## src/rtl/mem_access_unit.sv

```systemverilog
// mem_access_unit: MEM-stage data-memory access unit for the 5-stage MIPS pipeline.
// Converts mem_ren/mem_wen into a level req/ack transaction on a slow external
// memory and stalls the pipeline until the transaction completes.
// Optional feature: define MEM_TIMEOUT_EN to abort a BUSY transaction after
// TIMEOUT cycles without ack (bus_err pulses in DONE). Without it BUSY waits
// indefinitely and bus_err is tied low.
module mem_access_unit #(
    parameter int ADDR_WIDTH = 32,
    parameter int DATA_WIDTH = 32,
    parameter int TIMEOUT    = 255
) (
    input  logic                  clk,
    input  logic                  rst,
    input  logic                  mem_valid,
    input  logic                  mem_ren,
    input  logic                  mem_wen,
    input  logic [ADDR_WIDTH-1:0] addr,
    input  logic [DATA_WIDTH-1:0] wdata,
    output logic [DATA_WIDTH-1:0] rdata,
    output logic                  mem_stall,
    output logic                  bus_err,
    output logic                  ext_req,
    output logic                  ext_we,
    output logic [ADDR_WIDTH-1:0] ext_addr,
    output logic [DATA_WIDTH-1:0] ext_wdata,
    input  logic [DATA_WIDTH-1:0] ext_rdata,
    input  logic                  ext_ack
);

    localparam logic [1:0] S_IDLE = 2'd0;
    localparam logic [1:0] S_BUSY = 2'd1;
    localparam logic [1:0] S_DONE = 2'd2;

    logic [1:0]            state_q, state_d;
    logic                  ext_req_q, ext_req_d;
    logic                  ext_we_q, ext_we_d;
    logic [ADDR_WIDTH-1:0] ext_addr_q, ext_addr_d;
    logic [DATA_WIDTH-1:0] ext_wdata_q, ext_wdata_d;
    logic [DATA_WIDTH-1:0] rdata_q, rdata_d;
    logic                  acc;

    // A store wins when both ren and wen are set (ext_we = mem_wen).
    assign acc = mem_valid & (mem_ren | mem_wen);

    // Byte-address low bits are dropped (word-aligned bus); TIMEOUT is only
    // consumed by the optional timeout counter.
    logic unused_ok;
    assign unused_ok = ^{addr[1:0], 8'(TIMEOUT)};

`ifdef MEM_TIMEOUT_EN
    localparam logic [7:0] TIMEOUT_C = 8'(TIMEOUT);
    logic [7:0] cnt_q, cnt_d;
    logic [7:0] cnt_inc;
    logic       bus_err_q, bus_err_d;
    assign cnt_inc = cnt_q + 8'd1;
    assign bus_err = bus_err_q;
`else
    assign bus_err = 1'b0;
`endif

    // Next-state and registered-output logic for the IDLE/BUSY/DONE transaction FSM.
    always_comb begin
        state_d     = state_q;
        ext_req_d   = ext_req_q;
        ext_we_d    = ext_we_q;
        ext_addr_d  = ext_addr_q;
        ext_wdata_d = ext_wdata_q;
        rdata_d     = rdata_q;
`ifdef MEM_TIMEOUT_EN
        cnt_d       = cnt_q;
        bus_err_d   = 1'b0;
`endif
        case (state_q)
            S_IDLE: begin
                if (acc) begin
                    state_d     = S_BUSY;
                    ext_req_d   = 1'b1;
                    ext_we_d    = mem_wen;
                    ext_addr_d  = {addr[ADDR_WIDTH-1:2], 2'b00};
                    ext_wdata_d = wdata;
`ifdef MEM_TIMEOUT_EN
                    cnt_d       = '0;
`endif
                end
            end
            S_BUSY: begin
                if (ext_ack) begin
                    if (!ext_we_q) rdata_d = ext_rdata;
                    ext_req_d = 1'b0;
                    state_d   = S_DONE;
                end
`ifdef MEM_TIMEOUT_EN
                // Abort once the count of ack-less BUSY cycles reaches TIMEOUT.
                else if (cnt_inc == TIMEOUT_C) begin
                    cnt_d     = cnt_inc;
                    ext_req_d = 1'b0;
                    rdata_d   = '0;
                    bus_err_d = 1'b1;
                    state_d   = S_DONE;
                end else begin
                    cnt_d = cnt_inc;
                end
`endif
            end
            // DONE always returns to IDLE; a waiting access is evaluated there.
            default: state_d = S_IDLE;
        endcase
    end

    // State and output registers with synchronous reset.
    always_ff @(posedge clk) begin
        if (rst) begin
            state_q     <= S_IDLE;
            ext_req_q   <= 1'b0;
            ext_we_q    <= 1'b0;
            ext_addr_q  <= '0;
            ext_wdata_q <= '0;
            rdata_q     <= '0;
`ifdef MEM_TIMEOUT_EN
            cnt_q       <= '0;
            bus_err_q   <= 1'b0;
`endif
        end else begin
            state_q     <= state_d;
            ext_req_q   <= ext_req_d;
            ext_we_q    <= ext_we_d;
            ext_addr_q  <= ext_addr_d;
            ext_wdata_q <= ext_wdata_d;
            rdata_q     <= rdata_d;
`ifdef MEM_TIMEOUT_EN
            cnt_q       <= cnt_d;
            bus_err_q   <= bus_err_d;
`endif
        end
    end

    // Stall: IDLE stalls only on a new access; BUSY always; DONE releases.
    always_comb begin
        mem_stall = 1'b0;
        if (!rst) begin
            case (state_q)
                S_IDLE:  mem_stall = acc;
                S_BUSY:  mem_stall = 1'b1;
                default: mem_stall = 1'b0;
            endcase
        end
    end

    assign ext_req   = ext_req_q;
    assign ext_we    = ext_we_q;
    assign ext_addr  = ext_addr_q;
    assign ext_wdata = ext_wdata_q;
    assign rdata     = rdata_q;

endmodule

```

## config.mk

```make
export PLATFORM = asap7
export DESIGN_NAME = mem_access_unit
export DESIGN_NICKNAME = d
export VERILOG_FILES = /design/src/rtl/mem_access_unit.sv
export SDC_FILE = /design/constraint.sdc
export NUM_CORES = 1
export LEC_CHECK = 0
export BUFFER_PORTS_ARGS = -buffer_cell BUFx2_ASAP7_75t_R
export CAP_MARGIN = 20
export CELL_PAD_IN_SITES_DETAIL_PLACEMENT = 0
export CELL_PAD_IN_SITES_GLOBAL_PLACEMENT = 1
export CORE_ASPECT_RATIO = 0.8
export CORE_MARGIN = 0.75
export CORE_UTILIZATION = 30
export CORNER = BC
export CTS_CLUSTER_DIAMETER = 8
export CTS_CLUSTER_SIZE = 25
export DETAILED_ROUTE_END_ITERATION = 10
export PLACE_DENSITY = 0.67
export RECOVER_POWER = 25
export SLEW_MARGIN = 20
export SYNTH_ARGS = -nofsm -noshare
export SYNTH_HDL_FRONTEND = slang
export SYNTH_SLANG_ARGS = --single-unit
export TNS_END_PERCENT = 30
```

## constraint.sdc

```tcl
# times in ps, capacitances in fF
create_clock -name clk -period 140 [get_ports clk]
set_input_delay 14 -clock clk [delete_from_list [all_inputs] [get_ports clk]]
set_output_delay 14 -clock clk [all_outputs]
set_load 3 [all_outputs]
```

## asap7_excerpts/config.mk

```make
# Some lines of asap7/config.mk
# A value set with ?= is a default, which the design's own settings replace.
export DONT_USE_CELLS          = *x1p*_ASAP7* *xp*_ASAP7*
export DONT_USE_CELLS          += SDF* ICG*
export PLACE_DENSITY ?= 0.60
export MIN_ROUTING_LAYER       ?= M2
export MIN_CLK_ROUTING_LAYER   ?= M4
export MAX_ROUTING_LAYER       ?= M7
```

## asap7_excerpts/tech.lef

```lef
# Some lines of asap7/lef/asap7_tech_1x_201209.lef
LAYER M1
  TYPE ROUTING ;
  DIRECTION VERTICAL ;
  PITCH 0.036 ;
  WIDTH 0.018 ;
END M1
LAYER M2
  TYPE ROUTING ;
  DIRECTION HORIZONTAL ;
  WIDTH 0.018 ;
  PITCH 0.045 0.036 ;
END M2
LAYER M3
  TYPE ROUTING ;
  DIRECTION VERTICAL ;
  PITCH 0.036 ;
  WIDTH 0.018 ;
END M3
LAYER M4
  TYPE ROUTING ;
  DIRECTION HORIZONTAL ;
  PITCH 0.048 ;
  WIDTH 0.024 ;
END M4
LAYER M5
  TYPE ROUTING ;
  DIRECTION VERTICAL ;
  PITCH 0.048 ;
  WIDTH 0.024 ;
END M5
LAYER M6
  TYPE ROUTING ;
  DIRECTION HORIZONTAL ;
  PITCH 0.064 ;
  WIDTH 0.032 ;
END M6
LAYER M7
  TYPE ROUTING ;
  DIRECTION VERTICAL ;
  PITCH 0.064 ;
  WIDTH 0.032 ;
  TYPE ROUTING ;
  DIRECTION VERTICAL ;
END M7
# Some lines of asap7/lef/asap7sc7p5t_28_R_1x_220121a.lef
SITE asap7sc7p5t
  CLASS CORE ;
  SIZE 0.054 BY 0.270 ;
END asap7sc7p5t
```

## asap7_excerpts/setRC.tcl

```tcl
# Some lines of asap7/setRC.tcl
# Resistance in kohm and capacitance in fF, per um of wire. Final timing uses extracted values instead.
set_layer_rc -layer M2 -resistance 4.62311E-02 -capacitance 1.84542E-01
set_layer_rc -layer M3 -resistance 3.63251E-02 -capacitance 1.53955E-01
set_layer_rc -layer M4 -resistance 2.03083E-02 -capacitance 1.89434E-01
set_layer_rc -layer M5 -resistance 1.93005E-02 -capacitance 1.71593E-01
set_layer_rc -layer M6 -resistance 1.18619E-02 -capacitance 1.76146E-01
set_layer_rc -layer M7 -resistance 1.25311E-02 -capacitance 1.47030E-01
set_wire_rc -signal -resistance 3.23151E-02 -capacitance 1.73323E-01
set_wire_rc -clock -resistance 5.13971E-02 -capacitance 1.44549E-01
```

## asap7_excerpts/cells.lib

```liberty
/* An excerpt, not the whole library; the values are those that the flow read. It holds, for a
   selection of cell families, the type with the most instances after synthesis of the first run. It
   also covers part of the worst setup path after layout of the first run. Some of that path's arcs
   have their delay table, in full. Units and nominal conditions, the same in each file, are given
   once. Everything else is left out. */
/* asap7/lib/NLDM/asap7sc7p5t_INVBUF_RVT_FF_nldm_220122.lib.gz */
library (asap7sc7p5t_INVBUF_RVT_FF_nldm_211120) {
  delay_model : table_lookup;
  capacitive_load_unit (1,ff);
  leakage_power_unit : "1pW";
  time_unit : "1ps";
  voltage_unit : "1V";
  nom_temperature : 0;
  nom_voltage : 0.77;
  operating_conditions (PVT_0P77V_0C) {
    process : 1;
    temperature : 0;
    voltage : 0.77;
  }
  cell (INVx1_ASAP7_75t_R) {
    area : 0.04374;
    leakage_power () {
      value : 32.6162;
    }
    pin (Y) {
      direction : output;
      function : "!A";
    }
    pin (A) {
      direction : input;
      capacitance : 0.683716;
      rise_capacitance : 0.683678;
      fall_capacitance : 0.683716;
    }
  }
}
/* asap7/lib/NLDM/asap7sc7p5t_OA_RVT_FF_nldm_211120.lib.gz */
library (asap7sc7p5t_OA_RVT_FF_nldm_211120) {
  lu_table_template (delay_template_7x7_x1) {
    variable_1 : input_net_transition;
    variable_2 : total_output_net_capacitance;
  }
  cell (OA211x2_ASAP7_75t_R) {
    area : 0.11664;
    leakage_power () {
      value : 109.87;
    }
    pin (Y) {
      direction : output;
      function : "(A1 * B * C) + (A2 * B * C)";
      timing () {
        related_pin : "A2";
        timing_sense : positive_unate;
        timing_type : combinational;
        cell_fall (delay_template_7x7_x1) {
          index_1 ("5, 10, 20, 40, 80, 160, 320");
          index_2 ("1.44, 2.88, 5.76, 11.52, 23.04, 46.08, 92.16");
          values ( \
            "22.2619, 25.0591, 29.6048, 37.3094, 51.3001, 78.3218, 131.979", \
            "23.5575, 26.3436, 30.8953, 38.6125, 52.609, 79.6357, 133.335", \
            "26.6167, 29.4031, 33.9049, 41.622, 55.6125, 82.6471, 136.315", \
            "32.2548, 35.0184, 39.5436, 47.3294, 61.2242, 88.2751, 141.917", \
            "40.6716, 43.6046, 48.3554, 56.2732, 70.4795, 97.5142, 151.143", \
            "52.8442, 56.0481, 61.1071, 69.2472, 83.2346, 110.642, 164.012", \
            "70.808, 74.3536, 79.8881, 88.4913, 102.952, 129.892, 183.625" \
          );
        }
      }
    }
    pin (A1) {
      direction : input;
      capacitance : 0.541166;
      rise_capacitance : 0.536639;
      fall_capacitance : 0.541166;
    }
    pin (A2) {
      direction : input;
      capacitance : 0.570419;
      rise_capacitance : 0.570067;
      fall_capacitance : 0.570419;
    }
    pin (B) {
      direction : input;
      capacitance : 0.437017;
      rise_capacitance : 0.437017;
      fall_capacitance : 0.430291;
    }
    pin (C) {
      direction : input;
      capacitance : 0.447261;
      rise_capacitance : 0.447261;
      fall_capacitance : 0.439142;
    }
  }
}
/* asap7/lib/NLDM/asap7sc7p5t_SEQ_RVT_FF_nldm_220123.lib */
library (asap7sc7p5t_SEQ_RVT_FF_nldm_220123) {
  lu_table_template (delay_template_7x7) {
    variable_1 : input_net_transition;
    variable_2 : total_output_net_capacitance;
  }
  cell (DFFHQNx1_ASAP7_75t_R) {
    area : 0.2916;
    leakage_power () {
      value : 150.698;
    }
    pin (QN) {
      direction : output;
      function : "IQN";
      timing () {
        related_pin : "CLK";
        timing_sense : non_unate;
        timing_type : rising_edge;
        cell_rise (delay_template_7x7) {
          index_1 ("5, 10, 20, 40, 80, 160, 320");
          index_2 ("0.72, 1.44, 2.88, 5.76, 11.52, 23.04, 46.08");
          values ( \
            "33.7549, 37.0862, 42.5329, 51.6495, 67.6078, 98.0141, 158.312", \
            "35.3278, 38.6193, 44.0722, 53.2093, 69.1807, 99.5755, 159.863", \
            "37.8917, 41.225, 46.6707, 55.7888, 71.7458, 102.15, 162.447", \
            "41.5975, 44.9369, 50.3807, 59.4977, 75.4545, 105.863, 166.15", \
            "46.4214, 49.7606, 55.2055, 64.3239, 80.2705, 110.691, 170.977", \
            "52.6827, 56.0193, 61.4665, 70.5944, 86.5556, 116.977, 177.287", \
            "60.1412, 63.481, 68.9239, 78.0464, 94.0076, 124.42, 184.711" \
          );
        }
      }
    }
    pin (CLK) {
      direction : input;
      capacitance : 0.52201;
      rise_capacitance : 0.517449;
      fall_capacitance : 0.52201;
    }
    pin (D) {
      direction : input;
      capacitance : 0.62135;
      rise_capacitance : 0.62135;
      fall_capacitance : 0.619256;
    }
    ff (IQN,IQNN) {
      clocked_on : "CLK";
      next_state : "!D";
    }
  }
}
```

======== Use of the excerpt's cells after synthesis of the first run ========
cells by type
  cell                           count  area of all instances (um^2)
  INVx1                          130    5.686
  DFFHQNx1                       98     28.577
  OA211x2                        63     7.348
  types not in the excerpt (17)  191    21.739
  all cells                      482    63.350

======== Cell delays on the worst setup path of the routed design of the first run ========
With extracted wires. A load is pins plus wire; the timer also models wire resistance, so a delay can differ from the table's value at that load.
start of the path
  path kind ............................... reg2out
  launch clock arrival .................... 48.6 ps
arc by arc
  cell      timing arc  transitions   wire delay to the input (ps)  input transition (ps)  fanout  load capacitance (fF)  cell delay (ps)  output arrival (ps)
  DFFHQNx1  CLK -> QN   rise -> rise  0.0                           21.5                   2       1.62                   42.1             90.7
  BUFx3     A -> Y      rise -> rise  0.1                           18.4                   3       3.48                   17.6             108.4
  INVx3     A -> Y      rise -> fall  0.3                           10.7                   2       2.13                   5.7              114.3
  BUFx6f    A -> Y      fall -> fall  0.1                           6.6                    2       1.50                   11.4             125.9
  OA211x2   A2 -> Y     fall -> fall  0.1                           4.6                    2       2.66                   24.4             150.3
  BUFx6f    A -> Y      fall -> fall  0.4                           14.5                   1       3.23                   14.8             165.6
at the end point
  arrival time ............................ 166.0 ps
  required time ........................... 126.0 ps
  path slack .............................. -40.0 ps

==> flow_summary_export.csv, run 1 <==
group,metric,value,unit
place,dp_cells,749,
worst_setup_path,crit_family,"buffers and inverters",
outcome,violations,"setup timing",
global_route,grtUsageTotal,8.059,%
sta,finalMaxSlewViolations,0,
sta,tightest_slew,59.75,ps
routing,wl_m4,160,um
layout,layout_common_cells,"323 x BUFx2, 129 x INVx1, 98 x DFFHQNx1",
global_route,grt_pass1_vias,5674,
worst_setup_path,start_kind,"flop",
routing,wl_m2,761,um
worst_hold_path,hold_path_class,"input port to flop",
layout,finish.utilization,45.96,%
clock_tree,cts_tree,"built",
worst_setup_path,worst-path-buf-inv,4,
routing,wl_m3,813,um
power_and_ir_drop,power.switching,0.0007799,W
global_route,grt_pass1_wl,2717,um
sta,period_needed,180.0,ps
floorplanning,core_area,205.6,um2
power_and_ir_drop,max-vdd-ir-drop,0.01176,V
global_route,grt_max_degree,35,
layout,n_antenna_cell,0,
logic_synthesis,synth_area_leader_cell,"DFFHQNx1",
logic_synthesis,yosys.cell_types.count,20,
worst_setup_path,slowest_stage,"DFFHQNx1",
worst_setup_path,critPathKind,"flop to output pin",
worst_setup_path,crit-reg2reg-launch,"state_q[1]",
sta,period_share,128.6,%
floorplanning,die_h,14.50,um
worst_setup_path,crit_path_end,"mem_stall",
routing,ant_nets,0,
sta,finalHoldViolations,0,
layout,instances_no_fill,918,
outcome,outcome,"complete, but fails checks",
worst_setup_path,rrSetupSlack,-20,ps
logic_synthesis,avgSynthCellArea,0.1314,um2
routing,routed_wl,1815,um
logic_synthesis,synthesis.area,63.35,um2
floorplanning,boundaryPins,202,
floorplanning,initial_utilization,30.82,%
floorplanning,dieArea,257.3,um2
routing,drc,0,
place,dpl.hpwl,1180,um
place,globalplace.congestion,0.5472,
power_and_ir_drop,seqPwrFrac,41.3,%
power_and_ir_drop,leakagePower,56.41,nW
logic_synthesis,synth_cells,482,
sta,setup_violations,96,
clock_tree,cts_buffers,9,
logic_synthesis,synthTopCellsByArea,"DFFHQNx1 45%, OA211x2 12%, INVx1 9.0%",
clock_tree,clkTransAtPathRegs,23,ps
clock_tree,cts_root_buffer,"BUFx4",
power_and_ir_drop,p_sw_share,26.73,%
worst_setup_path,crit_path_frequent_cell,"BUFx6f",
power_and_ir_drop,p_int,0.002138,W
floorplanning,die_x,17.75,um
power_and_ir_drop,power_density,30880,nW/um2
worst_setup_path,path_cells,"BUFx3 -> INVx3 -> BUFx6f -> OA211x2 -> BUFx6f",
sta,timing.slew.headroom,81.33,%
clock_tree,htreeDepth,3,
power_and_ir_drop,combPwrFrac,28.2,%
routing,first_pass_iters,3,
worst_setup_path,cp.required,126,ps
place,io_buffers,196,
worst_setup_path,cp-startpoint,"state_q[0]",
clock_tree,clkSinkCount,98,
layout,final_common_cell,"BUFx2",
sta,max_freq,5.556,GHz
worst_setup_path,cpPeakStageDelay,42,ps
clock_tree,clk_latency,49,ps
logic_synthesis,synth_top_cell_area_share,45.11,%
layout,nets,921,
worst_setup_path,reg2reg_depth,7,
routing,drtIter0Drc,92,
routing,routedWlPerCell,1.977,um
place,post_dp_cell_area,77.94,um2
layout,drive_gt1_share,56.07,%
routing,vias_per_cell,6.288,
worst_setup_path,path_max_fanout,3,
routing,vias,5772,
place,pre_cts_slack,-9.369,ps
sta,rsz0062_at_grt,"true",
clock_tree,cts.path.max_buffers,2,
global_route,gr-total-overflow,0,
worst_setup_path,rr_endpoint,"ext_wdata[12]",
logic_synthesis,yosysSeqAreaShare,45.11,%
logic_synthesis,ys_ff_latch,98,
worst_setup_path,cp-end-kind,"output pin",
power_and_ir_drop,clockPowerShare,30.5,%
worst_setup_path,cp.depth,5,
flow_run,maxCapViolations,0,
layout,syn2layout_area_growth,49.14,%
logic_synthesis,ys_warn_count,1,
sta,fin_setup_tns,-938.8,ps
worst_setup_path,arrival,166,ps
sta,final.setup_skew,2.714,ps
routing,top_layer,"M5",
floorplanning,fp-row-count,47,
layout,design_area,94.48,um2
sta,setup_ws,-39.98,ps
## synthesized netlist by cell type (all sizes together)
cell type,n
INV,132
DFFHQN,98
AO21,63
OA211,63
BUF,51
AND5,32
AOI211,32
AND4,2
OA21,2
AND2,1
AO31,1
AOI21,1
NAND2,1
NOR2,1
OR4,1
TIELO,1
## worst reg2reg max path, stage by stage (launching register included)
cell and delay [ps]:
DFFHQNx1 41, BUFx3 18, AND2x4 16, BUFx6f 16
BUFx6f 14, BUFx12f 12, AO21x1 15, OA211x2 26
## flip-flops by register name, summed over array words and instances (netlist names)
register	cells
state_q	2
ext_addr	30
ext_we	1
ext_wdata	32
ext_req	1
rdata	32
## layout make-up
cell class / instances / area [um2]
Fill cell: 1049 / 111.1
Multi-Input combinational cell: 200 / 23.43
Timing Repair Buffer: 375 / 31.04
Clock buffer: 16 / 2.726
Tap cell: 94 / 2.741
Tie cell: 3 / 0.1312
Sequential cell: 98 / 28.58
Inverter: 132 / 5.832
## routing by layer
layer / global-route usage [%] / vias to the layer above
M6: 0 / 0
M2: 17.96 / 2967
M7: 0 / -
M1: - / 2296
M4: 3.137 / 123
M3: 15.65 / 386
M5: 2.532 / 0
## through the flow
step / hold WS [ps] / total power (W)
6_report: 3.284 / 0.002918
5_1_grt: 0.8580 / 0.002995
4_1_cts: 1.001 / 0.002849
3_5_place_dp: 36.55 / 0.001893
3_3_place_gp: 36.44 / 0.001888
2_1_floorplan: 24.27 / 0.001712
## cells by family after synthesis
group / Yosys count / share of synthesized area, %
buf+inv: 183 / 17.84
compound gates: 162 / 30.01
flops: 98 / 45.11
simple gates: 38 / 6.974
other cells: 1 / 0.06904
## worst min-delay path by stage
stage / from / depth (start not counted) / to / slack, ps
3_3_place_gp: wdata[24] / 2 / ext_wdata[24] / 36
4_1_cts: ext_rdata[31] / 4 / rdata[31] / 1
2_1_floorplan: ext_ack / 2 / state_q[0] / 24
6_report: ext_rdata[3] / 4 / rdata[3] / 3
3_5_place_dp: addr[17] / 2 / ext_addr[17] / 37
5_1_grt: ext_rdata[8] / 4 / rdata[8] / 0.9
## power groups by stage
stage | logic, W | clock network [W] | registers [W]
2_1_floorplan | 0.000468 | 0 | 0.00124
3_3_place_gp | 0.000641 | 0 | 0.00125
4_1_cts | 0.000743 | 0.000899 | 0.00121
5_1_grt | 0.000858 | 0.000928 | 0.00121
3_5_place_dp | 0.000646 | 0 | 0.00125
6_report | 0.000823 | 0.000889 | 0.00121
## what timing repair did
item | 4_1_cts | 5_1_grt
setup buffers | 4 | 8
endpoints found under the hold margin | 91 | 0
setup endpoints to repair | 61 | 98
gates cloned | 2 | 12
hold buffers | 128 | 0
gates resized for setup | 17 | 39
pin swaps | 24 | 11
(Power assumes the default switching activity.)
==> run 2, diff against run 1 <==
CORE_UTILIZATION = 34   (was 30)
MAX_ROUTING_LAYER = M5   (was not set)
PLACE_DENSITY = 0.74   (was 0.67)
==> run 2 against run 1 <==
Sequential share of layout area is 1.4 points higher. Sequential power about the same. Largest power group unchanged. Non-clock buffer count fell by 14. The run still ends with setup timing unresolved. Final area fell by 4.3%.
==> flow_summary_export.csv, run 2 (synthesis results as in run 1) <==
group,metric,value,unit
outcome,outcome,"complete, but fails checks",
outcome,violations,"setup timing",
floorplanning,core_area,180.9,um2
sta,period_needed,178.6,ps
routing,vias_per_cell,6.254,
global_route,grtUsageTotal,11.17,%
worst_setup_path,cpPeakStageDelay,41,ps
layout,syn2layout_area_growth,42.76,%
clock_tree,cts.path.max_buffers,2,
floorplanning,die_x,16.76,um
sta,tightest_slew,61.60,ps
worst_setup_path,critPathKind,"flop to output pin",
place,post_dp_cell_area,77.62,um2
routing,drc,0,
floorplanning,boundaryPins,202,
clock_tree,cts_root_buffer,"BUFx4",
global_route,gr-total-overflow,0,
sta,final.setup_skew,2.653,ps
worst_setup_path,worst-path-buf-inv,4,
sta,period_share,127.6,%
floorplanning,dieArea,229.8,um2
global_route,grt_max_degree,38,
routing,routedWlPerCell,1.809,um
clock_tree,clkSinkCount,98,
routing,routed_wl,1623,um
layout,layout_common_cells,"324 x BUFx2, 128 x INVx1, 98 x DFFHQNx1",
clock_tree,cts_tree,"built",
sta,rsz0062_at_grt,"true",
worst_hold_path,hold_path_class,"input port to flop",
flow_run,maxCapViolations,0,
clock_tree,htreeDepth,3,
sta,setup_violations,96,
worst_setup_path,cp.required,126,ps
sta,setup_ws,-38.65,ps
clock_tree,clkTransAtPathRegs,21,ps
power_and_ir_drop,leakagePower,52.03,nW
worst_setup_path,start_kind,"flop",
sta,finalMaxSlewViolations,0,
power_and_ir_drop,max-vdd-ir-drop,0.01067,V
worst_setup_path,crit_family,"buffers and inverters",
sta,finalHoldViolations,0,
floorplanning,die_h,13.71,um
sta,fin_setup_tns,-849.8,ps
place,io_buffers,196,
power_and_ir_drop,power.total,0.002555,W
routing,drtIter0Drc,153,
layout,drive_gt1_share,55.62,%
sta,max_freq,5.598,GHz
worst_setup_path,path_max_fanout,3,
worst_setup_path,arrival,165,ps
place,dpl.hpwl,1100,um
worst_setup_path,slowest_stage,"DFFHQNx1",
place,globalplace.congestion,0.5648,
power_and_ir_drop,power_density,28250,nW/um2
sta,hold_ws,3.612,ps
clock_tree,clk_latency,49,ps
clock_tree,cts_buffers,9,
floorplanning,fp-row-count,44,
worst_setup_path,crit_path_frequent_cell,"BUFx3",
layout,design_area,90.44,um2
floorplanning,initial_utilization,35.02,%
global_route,grt_pass1_wl,2622,um
worst_setup_path,cp-end-kind,"output pin",
layout,finish.utilization,49.99,%
routing,first_pass_iters,4,
worst_setup_path,path_cells,"BUFx3 -> INVx2 -> BUFx3 -> OA211x2 -> BUFx6f",
layout,nets,907,
routing,vias,5610,
sta,timing.slew.headroom,80.75,%
routing,ant_nets,0,
layout,n_antenna_cell,0,
layout,final_common_cell,"BUFx2",
global_route,grt_pass1_vias,5637,
run 2: repair_timing:
item                                    in CTS  in global routing
hold endpoints to repair                    84                  0
pin swaps                                   24                 21
hold buffers                               129                  0
endpoints found under the setup margin      37                 97
resized for setup                           11                 11
setup buffers                                5                  4
gates cloned                                 2                  4
run 2: path summary, 6_finish.rpt:
path | slack, ps | cells after the start | from | endpoint
max | -39 | 5 | state_q[0] | mem_stall
min reg2reg | 41 | 1 | rdata[5] | rdata[5]
min | 4 | 4 | ext_rdata[31] | rdata[31]
max reg2reg | -15 | 4 | state_q[0] | rdata[13]
run 2: worst register-to-register path: stages (launching register included):
cell	delay (ps)
DFFHQNx1	40
BUFx3	18
OR4x2	46
BUFx3	27
AOI211x1	12
run 2: report_power, final:
group	internal, W	leakage (nW)	switching [W]
logic	0.000390	34.9	0.000354
clock network	0.000244	1.26	0.000361
registers	0.00117	15.9	0.0000350
run 2: routing by layer:
| layer | wire (um) | part of all wire, % | vias up | GRT usage (%) |
|---|---|---|---|---|
| M7 | 0 | 0 | - | - |
| M6 | 0 | 0 | 0 | - |
| M5 | 83 | 5.1 | 0 | 3.205 |
| M4 | 129 | 7.9 | 120 | 2.837 |
| M3 | 730 | 45 | 356 | 16.14 |
| M2 | 679 | 42 | 2867 | 19.92 |
| M1 | - | - | 2267 | - |
run 2: through the flow:
step,setup WS (ps),std cells
after floorplan,-6.050,484
after global routing,-45.28,897
after detailed placement,-7.493,740
after CTS,-40.93,891
after global placement,-7.356,740
final,-38.65,897
run 2: final cells by class:
type	instances	area (um2)
tie cells	3	0.1312
flip-flops and latches	98	28.58
inverters	132	5.832
clock inverters	3	0.2770
clock buffers	12	1.341
well taps	88	2.566
multi-input cells	200	23.62
repair buffers	361	28.10
fillers	960	90.47
